## src/rtl/inst_prefetch.sv

```systemverilog
// inst_prefetch: instruction fetch stage feeding the control unit.
// Issues word reads at a 7-bit fetch PC over the shared memory port (1-cycle
// read latency), buffers returned words with their PCs in a small FIFO and
// presents the head downstream over valid/ready. A redirect flushes buffered
// and in-flight fetches and restarts at the new PC.
// Optional feature: define INST_BYPASS_EN to forward a response straight to
// the outputs when the FIFO is empty (redirect-to-valid latency 2 instead of 3).
module inst_prefetch #(
  parameter int DEPTH  = 4,
  parameter int PC_W   = 7,
  parameter int DATA_W = 16
) (
  input  logic              clk,
  input  logic              rst_n,
  input  logic              mem_gnt,
  output logic              mem_re,
  output logic [PC_W:0]     mem_addr,
  input  logic [DATA_W-1:0] mem_rdata,
  input  logic              redirect,
  input  logic [PC_W-1:0]   redirect_pc,
  output logic [DATA_W-1:0] inst,
  output logic [PC_W-1:0]   inst_pc,
  output logic              inst_valid,
  input  logic              inst_ready
);
  localparam int AW = $clog2(DEPTH);
  localparam int CW = AW + 1;

  // Fetch-side state
  logic            r_run;       // low during and the cycle after reset, keeps mem_re quiet
  logic [PC_W-1:0] r_fpc;
  logic [PC_W-1:0] r_tag_pc;    // PC of the request whose data returns this cycle
  logic            r_inflight;

  // FIFO state
  logic [AW-1:0]   r_wptr;
  logic [AW-1:0]   r_rptr;
  logic [CW-1:0]   r_count;
  logic [DATA_W-1:0] w_ent_data [DEPTH];
  logic [PC_W-1:0]   w_ent_pc   [DEPTH];

  logic [CW:0] w_used;
  logic        w_accept;
  logic        w_empty;
  logic        w_resp;
  logic        w_bypass;
  logic        w_push;
  logic        w_pop;

  // Credit: buffered words plus the outstanding one must leave room for a new one,
  // so a response can always be stored without checking for full.
  assign w_used   = {1'b0, r_count} + {{CW{1'b0}}, r_inflight};
  assign mem_re   = r_run & ~redirect & (w_used < (CW+1)'(DEPTH));
  assign mem_addr = {r_fpc, 1'b0};
  assign w_accept = mem_re & mem_gnt;
  assign w_empty  = (r_count == '0);
  // A response coinciding with a redirect belongs to the old stream: drop it.
  assign w_resp   = r_inflight & ~redirect;
`ifdef INST_BYPASS_EN
  assign w_bypass = w_empty & w_resp;
`else
  assign w_bypass = 1'b0;
`endif
  // A bypassed word that is consumed immediately never enters the FIFO.
  assign w_push = w_resp & ~(w_bypass & inst_ready);
  assign w_pop  = ~w_empty & inst_ready & ~redirect;

  // Fetch PC, request tag and in-flight flag
  always_ff @(posedge clk or negedge rst_n) begin
    if (!rst_n) begin
      r_run      <= 1'b0;
      r_fpc      <= '0;
      r_tag_pc   <= '0;
      r_inflight <= 1'b0;
    end else begin
      r_run      <= 1'b1;
      r_inflight <= w_accept;
      if (w_accept) begin
        r_tag_pc <= r_fpc;
      end
      if (redirect) begin
        r_fpc <= redirect_pc;
      end else if (w_accept) begin
        r_fpc <= r_fpc + PC_W'(1);
      end
    end
  end

  // FIFO pointers and occupancy; redirect flushes everything
  always_ff @(posedge clk or negedge rst_n) begin
    if (!rst_n) begin
      r_wptr  <= '0;
      r_rptr  <= '0;
      r_count <= '0;
    end else if (redirect) begin
      r_wptr  <= '0;
      r_rptr  <= '0;
      r_count <= '0;
    end else begin
      if (w_push) r_wptr <= r_wptr + AW'(1);
      if (w_pop)  r_rptr <= r_rptr + AW'(1);
      case ({w_push, w_pop})
        2'b10:   r_count <= r_count + CW'(1);
        2'b01:   r_count <= r_count - CW'(1);
        default: r_count <= r_count;
      endcase
    end
  end

  // FIFO storage, one slot per generate iteration
  genvar gi;
  generate
    for (gi = 0; gi < DEPTH; gi++) begin : g_entry
      logic [DATA_W-1:0] r_data;
      logic [PC_W-1:0]   r_pc;
      // Capture the returning word when the write pointer selects this slot
      always_ff @(posedge clk or negedge rst_n) begin
        if (!rst_n) begin
          r_data <= '0;
          r_pc   <= '0;
        end else if (w_push && (r_wptr == AW'(gi))) begin
          r_data <= mem_rdata;
          r_pc   <= r_tag_pc;
        end
      end
      assign w_ent_data[gi] = r_data;
      assign w_ent_pc[gi]   = r_pc;
    end
  endgenerate

  // Head presentation: FIFO head when non-empty, else optional bypass, else zeros
  always_comb begin
    inst       = '0;
    inst_pc    = '0;
    inst_valid = 1'b0;
    if (!w_empty) begin
      inst       = w_ent_data[r_rptr];
      inst_pc    = w_ent_pc[r_rptr];
      inst_valid = 1'b1;
    end else if (w_bypass) begin
      inst       = mem_rdata;
      inst_pc    = r_tag_pc;
      inst_valid = 1'b1;
    end
  end

endmodule

```

## config.mk

```make
export PLATFORM = asap7
export DESIGN_NAME = inst_prefetch
export DESIGN_NICKNAME = d
export VERILOG_FILES = /design/src/rtl/inst_prefetch.sv
export SDC_FILE = /design/constraint.sdc
export NUM_CORES = 1
export LEC_CHECK = 0
export ABC_AREA = 1
export BUFFER_PORTS_ARGS = -buffer_cell BUFx2_ASAP7_75t_R
export CORE_UTILIZATION = 52
export CORNER = TC
export DETAILED_ROUTE_END_ITERATION = 7
export HOLD_SLACK_MARGIN = 8.0
export PLACE_DENSITY = 0.72
export RECOVER_POWER = 25
export SYNTH_ARGS = -nofsm -noshare
export SYNTH_HDL_FRONTEND = slang
export SYNTH_SLANG_ARGS = --single-unit
export TNS_END_PERCENT = 5
```

## constraint.sdc

```tcl
# times in ps, capacitances in fF
create_clock -name clk -period 540 [get_ports clk]
set_clock_uncertainty 10 [all_clocks]
set_input_delay 54 -clock clk [delete_from_list [all_inputs] [get_ports clk]]
set_output_delay 54 -clock clk [all_outputs]
set_load 2 [all_outputs]
```

### Yosys cells after proc, flatten, opt, wreduce, memory -nomap -nowiden

Index checks and enable logic that the tools add are counted.

| operators by class | value |
|---|---|
| multiply operators | 0 |
| reduce and logical (&&, ||, !) cells | 10 |
| add/subtract/negate cells | 6 |
| equality and inequality tests | 5 |
| div/mod/pow operators | 0 |
| shift-type cells | 0 |
| bitwise logic cells | 9 |
| multiplexer cells | 17 |
| order comparisons | 2 |

Operator list:

| operator | number |
|---|---|
| 2-to-1 mux 16 bit | 3 |
| 2-to-1 mux 7 bit | 5 |
| binary-select mux 16 bit (select 2 bit) | 1 |
| binary-select mux 7 bit (select 2 bit) | 1 |
| 2-to-1 mux 2 bit | 4 |
| adder 7 x 1 -> 7 bit, second input constant | 1 |
| AND 1 bit | 6 |
| equality test 2 bit, second input constant | 3 |
| one-hot mux 3 bit (2 select lines) | 1 |
| nonzero test 2 bit | 3 |
| adder 2 x 1 -> 2 bit, second input constant | 2 |
| adder 3 x 1 -> 4 bit | 1 |
| equality test 2 x 1 -> 1 bit, second input constant | 2 |
| logical AND 1 bit | 4 |
| less-than comparator 4 x 3 -> 1 bit, second input constant | 1 |
| adder 3 x 1 -> 3 bit, second input constant | 1 |
| >= comparator 3 bit, second input constant | 1 |
| zero test 3 bit | 1 |
| 2-to-1 mux 3 bit | 1 |
| NOT 2 -> 3 bit | 1 |
| nonzero test 3 bit | 1 |
| subtractor 3 x 1 -> 3 bit, second input constant | 1 |
| zero test 2 bit | 1 |
| NOT 1 bit | 2 |
| 2-to-1 mux 1 bit | 1 |

| storage, ports and cells | value |
|---|---|
| ROM bits | 0 |
| latch bits | 0 |
| RAM bits | 0 |
| memories | 0 |
| input bits | 28 |
| word-level logic and storage cells | 64 |
| output and inout port bits | 33 |
| register bits | 115 |

### Longest topological paths before layout

| logic depth | value |
|---|---|
| depth after elaboration | 7 |
| depth in mapped cells | 9 |
| depth with buffers taken out | 8 |

### Worst setup path after synthesis

No wires, ideal clock.

| timing | value |
|---|---|
| path kind | flip-flop to output port |
| from | reg r_count[0] |
| to | out inst[10] |
| path buffers | 1 |
| arrival | 209.6 ps |
| setup slack | 266.4 ps |
| required time | 476.0 ps |
| stages on the path, launching flop included | 5 |
| cells stage by stage | DFFASRHQNx1 > NAND2x1 > NOR2x1 > BUFx2 > AOI21x1 |

| on the way | value |
|---|---|
| longest elaborated chain between the ends | 2 |

Ends and longest elaborated chain:

| item | line | RTL |
|---|---|---|
| start, declared | 38 | `logic [CW-1:0] r_count;` |
| start signal, assigned | 103 | `2'b10: r_count <= r_count + CW'(1);` |
| start signal, assigned | 104 | `2'b01: r_count <= r_count - CW'(1);` |
| start signal, assigned | 105 | `default: r_count <= r_count;` |
| zero test 3 bit | 56 | `assign w_empty = (r_count == '0);` |
| 2-to-1 mux 16 bit | 136 | `if (!w_empty) begin` |
| end, declared | 21 | `output logic [DATA_W-1:0] inst,` |

Every way passes these cells.

### Worst setup path in the final report

| timing | value |
|---|---|
| from | reg r_count[0] |
| to | out inst[15] |

Same word-level chain as after synthesis.

==> run_results.csv <==
group,metric,value,unit
setup_path,worstSetupStartpointType,"flip-flop",
yosys,synthCells,576,
timing,layout_setup_ws,83.77,ps
placed_design,port-buffer-count,59,
run_status,status,"finished, violations left",
yosys,ys_seq_elements,115,
routing,vias,5871,
timing,slew_headroom,-0.1333,
routing,wl_m2,592,um
pwr,ir_worst_vdd,2.392,mV
timing,tns,0,ps
clock_network,htreeDepth,4,
setup_path,worstSetupPathType,"flip-flop to primary output",
placed_design,dp_slack,173.8,ps
timing,whs,10.26,ps
grt,grt_pass1_vias,5639,
floorplanning,start_util,0.5380,
layout,finalNonFillerCells,883,
grt,grt_overflow,0,
yosys,mappedNetlistArea,84.80,um2
yosys,async_flop_share,1.000,
yosys,synth.distinct_cells,28,
setup_path,required,476,ps
routing,drt_iter0_markers,153,
layout,area_delta_synth_final,21.53,%
setup_path,end_kind,"primary output",
setup_path,crit_arrival,392,ps
floorplanning,die-area,218.1,um2
yosys,yosysSeqAreaShare,0.5141,
grt,grt_max_degree,77,
floorplanning,die-height,14.77,um
grt,grt_pass1_wl,2.653,mm
floorplanning,die_w,14.77,um
pwr,p_leak,0.07263,uW
floorplanning,core.rowCount,46,
hold_path,hp-class,"primary input to flip-flop",
timing,timing.final.crit_share,0.8449,
routing,drc_errors,0,
timing,slew_viol_final,77,
routing,drtAntennaViolNets,0,
clock_network,cts_setup_buffers,0,
pwr,fin_total_pwr,875.8,uW
routing,wl_per_cell,1.809,um
setup_path,crit_fanout,14,
grt,grtUsageTotal,0.09580,
clock_network,cts_tree,"done",
yosys,postSynthAreaPerCell,0.1472,um2
routing,m3_wirelength,810,um
clock_network,clock_latency,83,ps
clock_network,clock-sinks,115,
timing,hold_viol_final,0,
placed_design,dp.cells,811,
pwr,pwr_density_cell,8499,nW/um2
floorplanning,ioPinCount,61,
clock_network,cts_buffers,17,
layout,diodes,0,
yosys,ys.flop_type,"DFFASRHQNx1",
routing,post_drt_via_cell_ratio,6.649,
yosys,ys_warn_count,1,
run_status,violations,"slew limit",
routing,dr_wl_m4,153,um
job,drv_cap,0,
routing,drtPass1Iterations,4,
layout,final_common_cell,"AO21x1",
clock_network,clk_pin_slew,13,ps
layout,nets,807,
layout,final_cell_mix,"AO21x1, TIEHIx1, DFFASRHQNx1",
timing,finalSetupViolations,0,
layout,drive_above_1_share,0.2086,
timing,worst_slew_pin_slew,362.7,ps
timing,min_period,456.2,ps
timing,rsz0062_at_grt,"no",
clock_network,ctsRootBufferMaster,"BUFx4",
placed_design,hpwlAfterDp,1.015,mm
routing,top_layer,"M5",
floorplanning,core_area,157.6,um2
clock_network,cts_buffer_depth,2,
placed_design,place.gp.congestion,0.5606,
timing,max_freq,2192,MHz
routing,totalWireLength,1.597,mm
## final timing paths
kind / endpoint / depth (start not counted) / slack (ps) / start
setup reg to reg: g_entry[1].r_data[13] / 5 / 192 / r_inflight
min in group asynchronous: g_entry[2].r_data[8] / 2 / 41 / rst_n
max in group asynchronous: g_entry[0].r_pc[2] / 3 / 317 / rst_n
hold reg to reg: r_fpc[3] / 1 / 53 / r_fpc[3]
setup / recovery: inst[15] / 5 / 84 / r_count[0]
hold / removal: r_fpc[6] / 4 / 10 / mem_gnt
## kinds of logic (layout without fill, tap and decap cells)
group           after synthesis  in the layout  synth area share
compound gates              238            238            0.2598
simple gates                149            149            0.1608
flops                       115            115            0.5141
buf+inv                      67            167           0.05468
xor+xnor                      5              5          0.009629
other cells                   2            117          0.001032
## critical path: stages (launching register included)
cell         delay, ps
DFFASRHQNx1         83
NAND2x1             32
NOR2x1              78
BUFx3               63
AOI21x1             20
BUFx2               25
## where the power goes
part | total, uW | switching, uW | internal, uW
sequential | 304 | 29.6 | 274
combinational | 270 | 145 | 125
clock | 302 | 96.4 | 205
## flip-flops by register name, summed over array words and instances, names as in the netlist
| signal | cells |
|---|---|
| r_wptr | 2 |
| r_fpc | 7 |
| r_inflight | 1 |
| r_rptr | 2 |
| g_entry.r_pc | 28 |
| r_tag_pc | 7 |
| g_entry.r_data | 64 |
| r_run | 1 |
| r_count | 3 |
## cell type report
type                            count  area (um2)
Fill cell                         809       54.56
Sequential cell                   115       43.59
Multi-Input combinational cell    392       36.48
Timing Repair Buffer              109       8.311
Clock buffer                       31       5.555
Tie cell                          117       5.118
Tap cell                           92       2.683
Inverter                           27       1.312
## cells in the mapped netlist (3+ instances only)
| master | n | share of area |
|---|---|---|
| AND2x2 | 7 | 0.0072 |
| AND3x1 | 8 | 0.0083 |
| AO21x1 | 197 | 0.20 |
| AOI21x1 | 28 | 0.039 |
| BUFx2 | 27 | 0.023 |
| BUFx3 | 7 | 0.0072 |
| BUFx4f | 4 | 0.0055 |
| DFFASRHQNx1 | 115 | 0.51 |
| INVx1 | 22 | 0.011 |
| INVx2 | 3 | 0.0021 |
| NAND2x1 | 12 | 0.012 |
| NAND2x2 | 3 | 0.0052 |
| NOR2x1 | 110 | 0.11 |
| OA21x2 | 3 | 0.0036 |
| OAI21x1 | 9 | 0.012 |
| XOR2x2 | 4 | 0.0076 |
## metrics by stage
step / util / area [um2]
floorplan: - / 89.83
global placement: 0.5997 / 94.52
detailed placement: 0.5997 / 94.52
CTS: 0.6539 / 103.1
global route: 0.6538 / 103.1
finish: 0.6538 / 103.1
## what timing repair did
item	in CTS	in global routing
hold buffers	41	0
endpoints found under the hold margin	79	0
resized for setup	0	0
## per-layer routing
layer  up-vias  GRT usage
M1        2211          -
M2        3271     0.2159
M3         344     0.1940
M4          45    0.03099
M5           0    0.02940
M6           0          0
M7           -          0
(Power assumes the default switching activity.)
